[config.mk]
export PLATFORM = asap7
export DESIGN_NAME = dmem_arbiter
export DESIGN_NICKNAME = d
export VERILOG_FILES = /design/src/rtl/dmem_arbiter.sv
export SDC_FILE = /design/constraint.sdc
export NUM_CORES = 1
export LEC_CHECK = 0
export ABC_CLOCK_PERIOD_IN_PS = 450
export BUFFER_PORTS_ARGS = -buffer_cell BUFx2_ASAP7_75t_R
export CORE_MARGIN = 1.5
export CORE_UTILIZATION = 56
export CORNER = WC
export CTS_CLUSTER_DIAMETER = 40
export CTS_CLUSTER_SIZE = 40
export DETAILED_ROUTE_END_ITERATION = 7
export HOLD_SLACK_MARGIN = 10.0
export PLACE_DENSITY = 0.86
export RECOVER_POWER = 100
export SLEW_MARGIN = 20
export SYNTH_ARGS = -nofsm -noshare
export SYNTH_HDL_FRONTEND = slang
export SYNTH_SLANG_ARGS = --single-unit
[constraint.sdc]
# times in ps, capacitances in fF
create_clock -name clk -period 450 [get_ports clk]
set_input_delay 45 -clock clk [delete_from_list [all_inputs] [get_ports clk]]
set_output_delay 45 -clock clk [all_outputs]
set_load 5 [all_outputs]
[src/rtl/dmem_arbiter.sv]
// dmem_arbiter: shares the single data-memory port between the UART
// loader/dumper (io side) and the CPU core (core side). Each side's request
// is captured on its rising edge into a one-deep slot. Pending slots are
// granted round-robin and the memory strobe is held until mem_ready or the
// watchdog fires.
module dmem_arbiter #(
    parameter int unsigned TIMEOUT = 1024
) (
    input  logic        clk,
    input  logic        rstn,
    input  logic [31:0] io_addr,
    input  logic [31:0] io_wdata,
    input  logic        io_read,
    input  logic        io_write,
    output logic [31:0] io_rdata,
    output logic        io_ready,
    input  logic [31:0] c_addr,
    input  logic [31:0] c_wdata,
    input  logic        c_read,
    input  logic        c_write,
    output logic [31:0] c_rdata,
    output logic        c_ready,
    output logic [31:0] mem_addr,
    output logic [31:0] mem_wdata,
    output logic        mem_read,
    output logic        mem_write,
    input  logic [31:0] mem_rdata,
    input  logic        mem_ready,
    output logic        drop_err,
    output logic        timeout_err
);

    localparam int unsigned CNT_W = (TIMEOUT > 1) ? $clog2(TIMEOUT) : 1;
    localparam logic [CNT_W-1:0] CNT_LAST = CNT_W'((TIMEOUT > 0) ? (TIMEOUT - 1) : 0);

    localparam logic SIDE_IO   = 1'b0;
    localparam logic SIDE_CORE = 1'b1;

    typedef enum logic [0:0] {
        ST_IDLE = 1'b0,
        ST_BUSY = 1'b1
    } state_t;

    logic             io_req_q_r;
    logic             c_req_q_r;
    logic             io_pend_r;
    logic             c_pend_r;
    logic [31:0]      io_slot_addr_r;
    logic [31:0]      io_slot_wdata_r;
    logic             io_slot_wr_r;
    logic [31:0]      c_slot_addr_r;
    logic [31:0]      c_slot_wdata_r;
    logic             c_slot_wr_r;
    state_t           state_r;
    logic             last_grant_r;
    logic             grant_r;
    logic [CNT_W-1:0] wait_cnt_r;

    logic io_cap_s;
    logic c_cap_s;
    logic io_acc_s;
    logic c_acc_s;
    logic io_drop_s;
    logic c_drop_s;
    logic pick_io_s;
    logic wd_hit_s;

    // Request edge detection: accept into an empty slot, flag lost or ambiguous requests.
    always_comb begin
        io_cap_s  = (io_read | io_write) & ~io_req_q_r;
        c_cap_s   = (c_read | c_write) & ~c_req_q_r;
        io_acc_s  = io_cap_s & ~io_pend_r;
        c_acc_s   = c_cap_s & ~c_pend_r;
        io_drop_s = io_cap_s & (io_pend_r | (io_read & io_write));
        c_drop_s  = c_cap_s & (c_pend_r | (c_read & c_write));
    end

    // Round-robin choice: on a tie the side not served last wins.
    always_comb begin
        pick_io_s = 1'b0;
        if (io_pend_r && c_pend_r) begin
            pick_io_s = (last_grant_r == SIDE_CORE);
        end else if (io_pend_r) begin
            pick_io_s = 1'b1;
        end else begin
            pick_io_s = 1'b0;
        end
    end

    // Watchdog expiry; a zero TIMEOUT disables it entirely.
    always_comb begin
        wd_hit_s = 1'b0;
        if (TIMEOUT != 0) begin
            wd_hit_s = (wait_cnt_r == CNT_LAST);
        end else begin
            wd_hit_s = 1'b0;
        end
    end

    // Request history and slot capture; a write wins when read and write arrive together.
    always_ff @(posedge clk) begin
        if (!rstn) begin
            io_req_q_r      <= 1'b0;
            c_req_q_r       <= 1'b0;
            io_slot_addr_r  <= 32'h0;
            io_slot_wdata_r <= 32'h0;
            io_slot_wr_r    <= 1'b0;
            c_slot_addr_r   <= 32'h0;
            c_slot_wdata_r  <= 32'h0;
            c_slot_wr_r     <= 1'b0;
        end else begin
            io_req_q_r <= io_read | io_write;
            c_req_q_r  <= c_read | c_write;
            if (io_acc_s) begin
                io_slot_addr_r  <= io_addr;
                io_slot_wdata_r <= io_wdata;
                io_slot_wr_r    <= io_write;
            end
            if (c_acc_s) begin
                c_slot_addr_r  <= c_addr;
                c_slot_wdata_r <= c_wdata;
                c_slot_wr_r    <= c_write;
            end
        end
    end

    // Grant FSM: drives the memory port and returns data/ready to the winner.
    always_ff @(posedge clk) begin
        if (!rstn) begin
            state_r      <= ST_IDLE;
            last_grant_r <= SIDE_CORE;
            grant_r      <= SIDE_IO;
            wait_cnt_r   <= '0;
            io_pend_r    <= 1'b0;
            c_pend_r     <= 1'b0;
            mem_addr     <= 32'h0;
            mem_wdata    <= 32'h0;
            mem_read     <= 1'b0;
            mem_write    <= 1'b0;
            io_rdata     <= 32'h0;
            c_rdata      <= 32'h0;
            io_ready     <= 1'b0;
            c_ready      <= 1'b0;
            drop_err     <= 1'b0;
            timeout_err  <= 1'b0;
        end else begin
            io_ready <= 1'b0;
            c_ready  <= 1'b0;
            if (io_acc_s) begin
                io_pend_r <= 1'b1;
            end
            if (c_acc_s) begin
                c_pend_r <= 1'b1;
            end
            if (io_drop_s || c_drop_s) begin
                drop_err <= 1'b1;
            end
            case (state_r)
                ST_IDLE: begin
                    if (io_pend_r || c_pend_r) begin
                        grant_r    <= pick_io_s ? SIDE_IO : SIDE_CORE;
                        mem_addr   <= pick_io_s ? io_slot_addr_r : c_slot_addr_r;
                        mem_wdata  <= pick_io_s ? io_slot_wdata_r : c_slot_wdata_r;
                        mem_write  <= pick_io_s ? io_slot_wr_r : c_slot_wr_r;
                        mem_read   <= pick_io_s ? ~io_slot_wr_r : ~c_slot_wr_r;
                        wait_cnt_r <= '0;
                        state_r    <= ST_BUSY;
                    end
                end
                ST_BUSY: begin
                    if (mem_ready || wd_hit_s) begin
                        // Completion and watchdog abort share the hand-back path;
                        // an aborted access returns zero data.
                        mem_read     <= 1'b0;
                        mem_write    <= 1'b0;
                        last_grant_r <= grant_r;
                        state_r      <= ST_IDLE;
                        if (!mem_ready) begin
                            timeout_err <= 1'b1;
                        end
                        if (grant_r == SIDE_IO) begin
                            io_ready  <= 1'b1;
                            io_pend_r <= 1'b0;
                            if (!mem_ready) begin
                                io_rdata <= 32'h0;
                            end else if (mem_read) begin
                                io_rdata <= mem_rdata;
                            end
                        end else begin
                            c_ready  <= 1'b1;
                            c_pend_r <= 1'b0;
                            if (!mem_ready) begin
                                c_rdata <= 32'h0;
                            end else if (mem_read) begin
                                c_rdata <= mem_rdata;
                            end
                        end
                    end else begin
                        wait_cnt_r <= wait_cnt_r + CNT_W'(1);
                    end
                end
                default: begin
                    state_r   <= ST_IDLE;
                    mem_read  <= 1'b0;
                    mem_write <= 1'b0;
                end
            endcase
        end
    end

endmodule

==> results of run 1 <==
-- tightest hold or removal path: cells and delay by family --
| kind | cells | cell delay [ps] |
|---|---|---|
| buf+inv | 3 | 85 |
| compound gates | 1 | 47 |
-- logic make-up after synthesis --
family                   Yosys count  synth area share (%)
AO/OA/AOI/OAI                    490                  27.8
buffers and inverters            487                  16.1
AND/OR/NAND/NOR                  305                  14.3
flip-flops                       281                  41.7
adder cells (fa/ha/maj)            2                 0.133
-- cell usage in the layout, fill, tap and decap left out, types with 6 or more instances in the layout --
master	count
AOI21x1	65
BUFx6f	7
OR3x1	9
NAND2x1	136
BUFx8	8
BUFx2	842
AO21x2	61
AND2x2	70
DFFHQNx1	279
BUFx3	11
NOR2x1	6
OA211x2	262
INVx1	148
OA21x2	11
AND4x1	68
AO21x1	74
-- flip-flops by register name, summed over array words and instances, names as in the netlist, 10 cells and up --
register and count:
c_rdata 32, c_slot_addr_r 32, c_slot_wdata_r 32, io_rdata 32
io_slot_addr_r 32, io_slot_wdata_r 32, mem_addr 32, mem_wdata 32
wait_cnt_r 10
-- per-layer routing --
metal / global-route usage, % / part of all wire (%) / vias to the layer above
M7: 0 / 0 / -
M6: 0 / 0 / 4
M5: 4.17 / 6.3 / 4
M4: 2.69 / 11 / 276
M3: 26.5 / 52 / 1487
M2: 26.1 / 30 / 8750
M1: - / - / 6231
-- power groups by stage --
stage	registers [W]	clock network [W]	logic, W
6_report	0.000681	0.000243	0.000416
3_3_place_gp	0.000703	0	0.000331
4_1_cts	0.000679	0.000241	0.000385
5_1_grt	0.000684	0.000253	0.000431
3_5_place_dp	0.000704	0	0.000335
2_1_floorplan	0.000700	0	0.000312
-- timing repair --
item                                   4_1_cts  5_1_grt
setup endpoints to repair                    0        4
gates resized for setup                      0        3
hold buffers                               346      177
setup buffers                                0        0
endpoints found under the hold margin      205       92
-- cells in the mapped netlist (all sizes together) --
library cell,instances
AO22,2
AND5,1
NOR3,2
AO32,3
OR4,2
NOR2,6
OR5,1
OR3,9
AND2,70
OAI22,1
DFFHQN,281
OA31,3
OA211,262
INV,150
AO21,135
MAJ,2
OA21,11
BUF,337
NAND2,136
OR2,5
AND4,68
OAI21,3
AOI21,65
AND3,5
OA33,2
AOI221,3
-- final cells by class --
type,instances,area (um^2),area share (%)
multi-input cells,797,82.8,34.2
clock inverters,1,0.554,0.229
flip-flops and latches,281,82.0,33.9
clock buffers,13,1.85,0.765
repair buffers,866,64.2,26.5
well taps,136,3.97,1.64
inverters,150,6.59,2.72
-- path summary, 6_finish.rpt --
kind                                                 start                    endpoint  slack, ps  cells after the start
worst max-delay path            wait_cnt_r[3]$_SDFFE_PN0P_     c_rdata[0]$_SDFFE_PN0P_          8                      6
worst min-delay path                               c_write    c_slot_wr_r$_SDFFE_PN0P_         19                      4
worst max register to register  wait_cnt_r[3]$_SDFFE_PN0P_     c_rdata[0]$_SDFFE_PN0P_          8                      6
worst min register to register  wait_cnt_r[9]$_SDFFE_PN0P_  wait_cnt_r[9]$_SDFFE_PN0P_         76                      1
-- through the flow --
stage               hold WS [ps]  utilization, %
finish                      18.7            70.6
detailed placement          76.1            58.7
CTS                        -48.9            66.8
global route                12.5            70.6
global placement            76.5            58.7
floorplan                   62.2               -
==> flow_summary_export.csv, run 1 <==
group,metric,value,unit
clocking,cts.clk_slew.worst_paths,59,ps
critical_path,path_cells,"OR4x2, OR2x2, OA33x2, BUFx6f, AO21x1, BUFx2",
place,hpwl,3040,um
clocking,clockBufferDepth,3,
route,drc_errors,0,
synthesis,yosysWarnings,1,
critical_path,cp_max_fo,32,
clocking,cts_tree,"done",
global_routing,grt_usage,12.3,%
floorplanning,io_pins,301,
timing,fin_ws,7.84,ps
place,gp_congestion,0.562,
synthesis,synth_nets,1732,
route,wirelength,5450,um
clocking,clock_latency,134,ps
layout,nets,2274,
global_routing,grt_pass1_wl,7710,um
global_routing,grt_max_degree,77,
pwr,comb_power_share,31.0,%
layout,antenna_cells,0,
floorplanning,initial_utilization,57.3,%
route,drt-initial-drc-count,575,
timing,period_needed,442,ps
timing,fmax,2.26,GHz
global_routing,gr-total-overflow,0,
route,drt-m2-wl,1660,um
timing,final_hold_viol_count,0,
floorplanning,dieHeight,21.7,um
route,num_vias,16800,
clocking,cts_max_level,1,
route,m4_length,626,um
pwr,clkPwrFrac,18.1,%
timing,fin_skew,18.6,ps
pwr,leakagePower,3190,nW
synthesis,synth_seq_area_share,41.7,%
timing,drv_slew,0,
critical_path,max_stage_delay,110,ps
synthesis,synthCells,1565,
place,post-place-ws,31.0,ps
timing,tns,0,ps
timing,slew_headroom,12.5,%
clocking,cts_buffers,11,
layout,drive_gt1_share,61.8,%
layout,finalInstanceArea,242,um^2
critical_path,required,591,ps
pwr,switching_power,0.000414,W
critical_path,path_class,"reg2reg",
job,max_cap_violations,0,
layout,fin_cells,2244,
critical_path,cp_slowest_cell,"DFFHQNx1",
floorplanning,coreArea,343,um^2
synthesis,synth_top_area_share,41.7,%
timing,worstMarginPinSlew,280,ps
timing,setup-violations-final,0,
layout,fill_cells,1344,
synthesis,netlist_area,197,um^2
pwr,p_int,0.000922,W
critical_path,path_buf_inv,2,
place,dp.cells,1705,
route,wl_per_cell,2.43,um
clocking,ctsRootBufferMaster,"BUFx4",
critical_path,end_kind,"flip-flop",
place,port_buffers,300,
route,via_per_inst,7.47,
critical_path,start_kind,"flip-flop",
pwr,switching_share,30.9,%
pwr,power,0.00134,W
synthesis,synth_largest_area_cell,"DFFHQNx1",
timing,fin_crit_sh,98.3,%
clocking,cts_num_sinks,281,
synthesis,ys_ff_latch,281,
critical_path,cp_data_arrival_time,583,ps
place,placed_area,201,um^2
synthesis,syn_avg_cell_area,0.126,um^2
pwr,powerDensity,5540,nW/um^2
pwr,peakVddDrop,0.00330,V
floorplanning,num_rows,68,
route,ant_nets,0,
synthesis,netlist_top_cells_area,"DFFHQNx1 42%, OA211x2 16%, BUFx2 12%",
route,dr_wl_m3,2830,um
worst_hold_path,worstHoldPathType,"in2reg",
layout,area_delta_synth_final,23.1,%
floorplanning,die-area,472,um^2
route,firstDrtPassIters,4,
floorplanning,die_x,21.7,um
run_status,status,"finished, final reports clean",
synthesis,ys_types,30,
global_routing,grt_pass1_vias,14500,
pwr,p_seq_share,50.8,%
critical_path,critical_path.top_delay_family,"simple AND/OR/NAND/NOR gates",
(Power assumes the default switching activity.)
==> inputs of run 2 (changes only) <==
--- a/config.mk
+++ b/config.mk
@@ -5,8 +5,9 @@
 export SDC_FILE = /design/constraint.sdc
 export NUM_CORES = 1
 export LEC_CHECK = 0
+export ABC_AREA = 1
 export ABC_CLOCK_PERIOD_IN_PS = 450
-export BUFFER_PORTS_ARGS = -buffer_cell BUFx2_ASAP7_75t_R
+export BUFFER_PORTS_ARGS = -buffer_cell BUFx4_ASAP7_75t_R
 export CORE_MARGIN = 1.5
 export CORE_UTILIZATION = 56
 export CORNER = WC
==> run 2 against run 1 <==
Against the previous run: synthesized area is 0.59% lower; die area shrank 0.51%; critical endpoint is now io_slot_wdata_r[19]$_SDFFE_PN0P_; hold slack worse by 3.0 ps; via count shrank 11%; cell area barely moved; count of clock-buffer cells in the layout shrank 1; power fell by 4.7%; non-clock buffer count down 152; critical path type unchanged; largest power group unchanged; critical path depth shrank 1.
==> flow_summary_export.csv, run 2 <==
group,metric,value,unit
synthesis,synth-compound-area-share,21.6,%
clocking,cts_tree,"done",
run_status,status,"finished, final reports clean",
floorplanning,initial_utilization,57.1,%
synthesis,synthXorXnorAreaFrac,0.0821,%
timing,fin_skew,19.5,ps
critical_path,cp_data_arrival_time,541,ps
layout,area_delta_synth_final,23.7,%
worst_hold_path,worstHoldPathType,"in2reg",
job,max_cap_violations,0,
pwr,leakagePower,3040,nW
route,highest_layer,"M6",
place,hpwl,2900,um
synthesis,ys_ff_latch,281,
floorplanning,die-area,470,um^2
synthesis,yosysMostFrequentCell,"BUFx2",
pwr,switching_power,0.000396,W
timing,rsz0062_at_grt,"false",
pwr,switching_share,31.0,%
timing,worstMarginPinSlew,307,ps
route,dr_wl_m3,2420,um
clocking,ctsRootBufferMaster,"BUFx4",
global_routing,grt_max_degree,73,
timing,final_hold_viol_count,0,
global_routing,grt_pass1_vias,13800,
timing,drv_slew,0,
layout,register_area,81.9,um^2
floorplanning,io_pins,301,
route,num_vias,14900,
layout,fill_cells,1308,
synthesis,synth_largest_area_cell,"DFFHQNx1",
route,via_per_inst,7.17,
pwr,powerDensity,5280,nW/um^2
global_routing,grt_pass1_wl,7260,um
place,gp_congestion,0.564,
critical_path,end_kind,"flip-flop",
synthesis,syn_avg_cell_area,0.128,um^2
worst_hold_path,whs_path_depth,6,
layout,nets,2114,
layout,multi_input_area,83.7,um^2
timing,period_needed,430,ps
clocking,cts.clk_slew.worst_paths,57,ps
pwr,p_int,0.000878,W
clocking,clock_latency,133,ps
critical_path,path_class,"reg2reg",
pwr,comb_power_share,28.6,%
route,drt-initial-drc-count,391,
route,drc_errors,0,
synthesis,synth-main-ff-cell,"DFFHQNx1",
pwr,peakVddDrop,0.00327,V
synthesis,synth_nets,1692,
clocking,cts_max_level,1,
critical_path,cp_max_fo,45,
synthesis,synthTopCellsByCount,"284 x BUFx2, 283 x NAND2x1, 281 x DFFHQNx1",
synthesis,synth-simple-area-share,21.1,%
critical_path,r2r_cells,5,
pwr,p_seq_share,52.9,%
layout,layout_commonest_cell,"BUFx2",
synthesis,ys_types,24,
timing,tns,0,ps
route,wl_per_cell,2.31,um
route,drt-m2-wl,1600,um
timing,fmax,2.32,GHz
layout,antenna_cells,0,
synthesis,async_flop_share,0,%
floorplanning,coreArea,342,um^2
critical_path,required,561,ps
clocking,cts_setup_buffers,0,
synthesis,synthAdderAreaFrac,0,%
layout,final_cell_mix,"390 x BUFx2, 303 x BUFx4, 283 x NAND2x1",
layout,drive_gt1_share,47.3,%
synthesis,netlist_top_cells_area,"DFFHQNx1 42%, NAND2x1 13%, BUFx2 11%",
synthesis,netlist_area,195,um^2
global_routing,grt_usage,11.5,%
route,firstDrtPassIters,4,
critical_path,start_kind,"flip-flop",
timing,fin_crit_sh,95.6,%
timing,fin_hold_ws,15.8,ps
floorplanning,die_x,21.7,um
global_routing,gr-total-overflow,0,
synthesis,synth_seq_area_share,41.9,%
clocking,cts_buffers,11,
route,m4_length,609,um
synthesis,yosysWarnings,1,
synthesis,synthCells,1525,
timing,setup-violations-final,0,
timing,slew_headroom,3.92,%
place,port_buffers,300,
floorplanning,num_rows,68,
clocking,clockBufferDepth,3,
synthesis,synth_top_area_share,41.9,%
floorplanning,dieHeight,21.7,um
route,ant_nets,0,
route,wirelength,4810,um
synthesis,synth_comb_area_leader,"compound AO/OA/AOI/OAI gates",
pwr,clkPwrFrac,18.5,%
clocking,cts_num_sinks,281,
## run 2: cell count changes after synthesis, sizes merged, moves of 61 or more
cell and change:
NAND3 +68, AO32 +61, NAND2 +148, OA211 -133
AND4 -68, OAI21 +72, AO21 -129
## run 2: what timing repair did
item / in CTS / in global routing
hold endpoints to repair: 206 / 40
hold buffers: 328 / 39
setup endpoints to repair: 0 / 8
resized for setup: 0 / 1
## run 2: path summary, 6_finish.rpt
kind,endpoint,startpoint,slack [ps]
max,io_slot_wdata_r[19]$_SDFFE_PN0P_,io_pend_r$_SDFF_PN0_,20
min,last_grant_r$_SDFFE_PN1P_,mem_ready,16
max reg2reg,io_slot_wdata_r[19]$_SDFFE_PN0P_,io_pend_r$_SDFF_PN0_,20
min reg2reg,wait_cnt_r[9]$_SDFFE_PN0P_,wait_cnt_r[9]$_SDFFE_PN0P_,78
## run 2: routing by layer
metal | up-vias | GRT usage, %
M2 | 8020 | 25.0
M1 | 5646 | -
M6 | 0 | 0
M5 | 2 | 2.51
M3 | 1108 | 24.0
M4 | 169 | 4.32
M7 | - | 0
## run 2: critical path: stages, from the launching register on
cell	delay (ps)
DFFHQNx1	113
INVx1	27
NOR2x1	24
INVx1	42
BUFx4	109
OA211x2	72
## run 2: logic make-up after synthesis
| family | Yosys count |
|---|---|
| compound gates | 364 |
| flops | 281 |
| simple gates | 413 |
| xor+xnor | 1 |
| buf+inv | 466 |
## run 2: power by group through the flow
stage	Combinational, W	Sequential, W	Clock [W]
finish	0.000365	0.000676	0.000237
global route	0.000379	0.000678	0.000248
CTS	0.000352	0.000674	0.000237
detailed placement	0.000313	0.000698	0
global placement	0.000311	0.000698	0
floorplan	0.000270	0.000696	0
## run 2: layout make-up
type | count | area share (%)
multi-input cells | 778 | 34.6
clock buffers | 12 | 0.736
inverters | 161 | 2.99
repair buffers | 714 | 25.9
clock inverters | 1 | 0.229
well taps | 136 | 1.64
flip-flops and latches | 281 | 33.9
## run 2: through the flow
step                      setup WS, ps  cells  instance area, um^2  utilization (%)  power (W)
after floorplan                   40.1   1525                  195                -   0.000965
after global placement            30.9   1701                  212             62.1    0.00101
after detailed placement          26.6   1701                  212             62.1    0.00101
after CTS                         18.6   2042                  239             69.8    0.00126
after global routing              2.51   2083                  242             70.7    0.00131
final                             19.8   2083                  242             70.7    0.00128
==> inputs of run 3 (changes only) <==
--- a/config.mk
+++ b/config.mk
@@ -6,17 +6,18 @@
 export NUM_CORES = 1
 export LEC_CHECK = 0
 export ABC_AREA = 1
-export ABC_CLOCK_PERIOD_IN_PS = 450
+export ABC_CLOCK_PERIOD_IN_PS = 430
 export BUFFER_PORTS_ARGS = -buffer_cell BUFx4_ASAP7_75t_R
 export CORE_MARGIN = 1.5
 export CORE_UTILIZATION = 56
 export CORNER = WC
-export CTS_CLUSTER_DIAMETER = 40
+export CTS_CLUSTER_DIAMETER = 50
 export CTS_CLUSTER_SIZE = 40
 export DETAILED_ROUTE_END_ITERATION = 7
 export HOLD_SLACK_MARGIN = 10.0
 export PLACE_DENSITY = 0.86
 export RECOVER_POWER = 100
+export SETUP_SLACK_MARGIN = 20.0
 export SLEW_MARGIN = 20
 export SYNTH_ARGS = -nofsm -noshare
 export SYNTH_HDL_FRONTEND = slang
==> constraint.sdc (replaced) <==
# times in ps, capacitances in fF
create_clock -name clk -period 430 [get_ports clk]
set_input_delay 43 -clock clk [delete_from_list [all_inputs] [get_ports clk]]
set_output_delay 43 -clock clk [all_outputs]
set_load 5 [all_outputs]
==> run 3 against run 2 <==
Against the previous run: sequential share of layout area shrank 0.71 points; count of clock-buffer cells in the layout is the same; cell count grew 2.9%; first-iteration DRC count shrank 26%; die area is the same; wire length grew 6.4%; hold slack lost 3.5 ps; cell area grew 2.1%; power grew 6.2%; clock skew grew 2.7 ps; core utilization grew 1.5 points.
==> flow_summary_export.csv, run 3 (synthesis gave the netlist of run 2 again) <==
group,metric,value,unit
route,ant_nets,0,
critical_path,path_class,"reg2reg",
pwr,peakVddDrop,0.00323,V
route,wirelength,5120,um
floorplanning,num_rows,68,
timing,tns,0,ps
clocking,cts_max_level,1,
place,gp_congestion,0.564,
layout,area_delta_synth_final,26.4,%
timing,drv_slew,0,
worst_hold_path,worstHoldPathType,"in2reg",
floorplanning,coreArea,342,um^2
floorplanning,die-area,470,um^2
floorplanning,die_x,21.7,um
route,drc_errors,0,
layout,final_cell_mix,"439 x BUFx2, 302 x BUFx4, 283 x NAND2x1",
job,max_cap_violations,0,
layout,post-route-util,72.2,%
route,via_per_inst,7.12,
route,wl_per_cell,2.39,um
layout,multi_input_area,83.7,um^2
place,post-place-ws,16.1,ps
timing,final_hold_viol_count,0,
critical_path,crit_path_end,"c_slot_addr_r[1]$_SDFFE_PN0P_",
timing,fin_crit_sh,95.4,%
run_status,status,"finished, final reports clean",
global_routing,grt_max_degree,71,
critical_path,reg2reg_slack,20,ps
global_routing,gr-total-overflow,0,
route,num_vias,15300,
timing,period_needed,410,ps
critical_path,required,544,ps
clocking,clock_latency,136,ps
floorplanning,initial_utilization,57.1,%
layout,layout_commonest_cell,"BUFx2",
clocking,ctsRootBufferMaster,"BUFx4",
pwr,leakagePower,3150,nW
global_routing,grt_usage,11.9,%
critical_path,timing.rr.start,"c_pend_r$_SDFF_PN0_",
clocking,cts.clk_slew.worst_paths,62,ps
clocking,cts_tree,"done",
clocking,cts_num_sinks,281,
layout,nets,2174,
layout,fill_cells,1269,
timing,setup-violations-final,0,
floorplanning,io_pins,301,
critical_path,r2r-end,"c_slot_addr_r[1]$_SDFFE_PN0P_",
global_routing,grt_pass1_wl,7470,um
place,hpwl,2960,um
place,port_buffers,300,
critical_path,cp_max_fo,33,
timing,rsz0062_at_grt,"true",
place,dp.cells,1708,
pwr,power,0.00136,W
timing,fin_skew,22.2,ps
critical_path,end_kind,"flip-flop",
pwr,powerDensity,5490,nW/um^2
timing,worstMarginPinSlew,256,ps
timing,fmax,2.44,GHz
clocking,cts_buffers,11,
route,firstDrtPassIters,6,
layout,drive_gt1_share,48.9,%
critical_path,r2r_cells,7,
layout,fin_cells,2143,
global_routing,grt_pass1_vias,14100,
critical_path,start_kind,"flip-flop",
critical_path,cp_data_arrival_time,524,ps
timing,slew_headroom,20.0,%
clocking,clockBufferDepth,3,
layout,antenna_cells,0,
critical_path,crit_start,"c_pend_r$_SDFF_PN0_",
layout,register_area,81.9,um^2
route,drt-initial-drc-count,289,
floorplanning,dieHeight,21.7,um
timing,fin_ws,19.6,ps
## run 3: worst min path at each step
| stage | startpoint | endpoint | cells after the start |
|---|---|---|---|
| after floorplan | io_write | io_slot_wr_r$_SDFFE_PN0P_ | 1 |
| after global placement | wait_cnt_r[9]$_SDFFE_PN0P_ | wait_cnt_r[9]$_SDFFE_PN0P_ | 1 |
| after detailed placement | wait_cnt_r[9]$_SDFFE_PN0P_ | wait_cnt_r[9]$_SDFFE_PN0P_ | 1 |
| after CTS | mem_rdata[1] | c_rdata[1]$_SDFFE_PN0P_ | 4 |
| after global routing | io_wdata[1] | io_slot_wdata_r[1]$_SDFFE_PN0P_ | 4 |
| final | io_wdata[1] | io_slot_wdata_r[1]$_SDFFE_PN0P_ | 4 |
## run 3: metal layers
metal / wire, um / part of all wire (%) / vias to the layer above / GRT usage [%]
M7: 0 / 0 / - / 0
M6: 0 / 0 / 0 / 0
M5: 202 / 3.9 / 0 / 2.42
M4: 663 / 13 / 204 / 4.52
M3: 2630 / 51 / 1204 / 25.7
M2: 1620 / 32 / 8087 / 24.9
M1: - / - / 5766 / -
## run 3: where the power goes
part           total, W  switching (W)  internal, W
sequential     0.000708      0.0000319     0.000675
clock          0.000249       0.000182    0.0000672
combinational  0.000399       0.000210     0.000187
## run 3: what timing repair did
action                                  CTS  global route
gates resized for setup                   8             8
endpoints found under the setup margin   45            96
hold buffers                            347            62
endpoints found under the hold margin   204            62
pin swaps                                 1             1
cloned                                    2             0
setup buffers                             4             5
## run 3: area by class of cell
cell class	count	area share, %
well taps	136	1.61
flip-flops and latches	281	33.2
multi-input cells	778	33.9
repair buffers	774	27.4
clock buffers	12	0.720
inverters	161	2.95
clock inverters	1	0.224
## run 3: through the flow
stage | hold WS (ps) | instance area (um^2)
2_1_floorplan | 60.1 | 195
3_3_place_gp | 77.5 | 213
3_5_place_dp | 80.2 | 213
4_1_cts | -18.5 | 241
5_1_grt | 6.82 | 247
6_report | 12.3 | 247
## run 3: worst max-delay path, stage by stage, from the launching register on
cell      delay, ps
DFFHQNx1        106
INVx1            29
NOR2x1           33
INVx4            26
BUFx5            64
NAND2x1          40
OA211x2          46
BUFx2            27
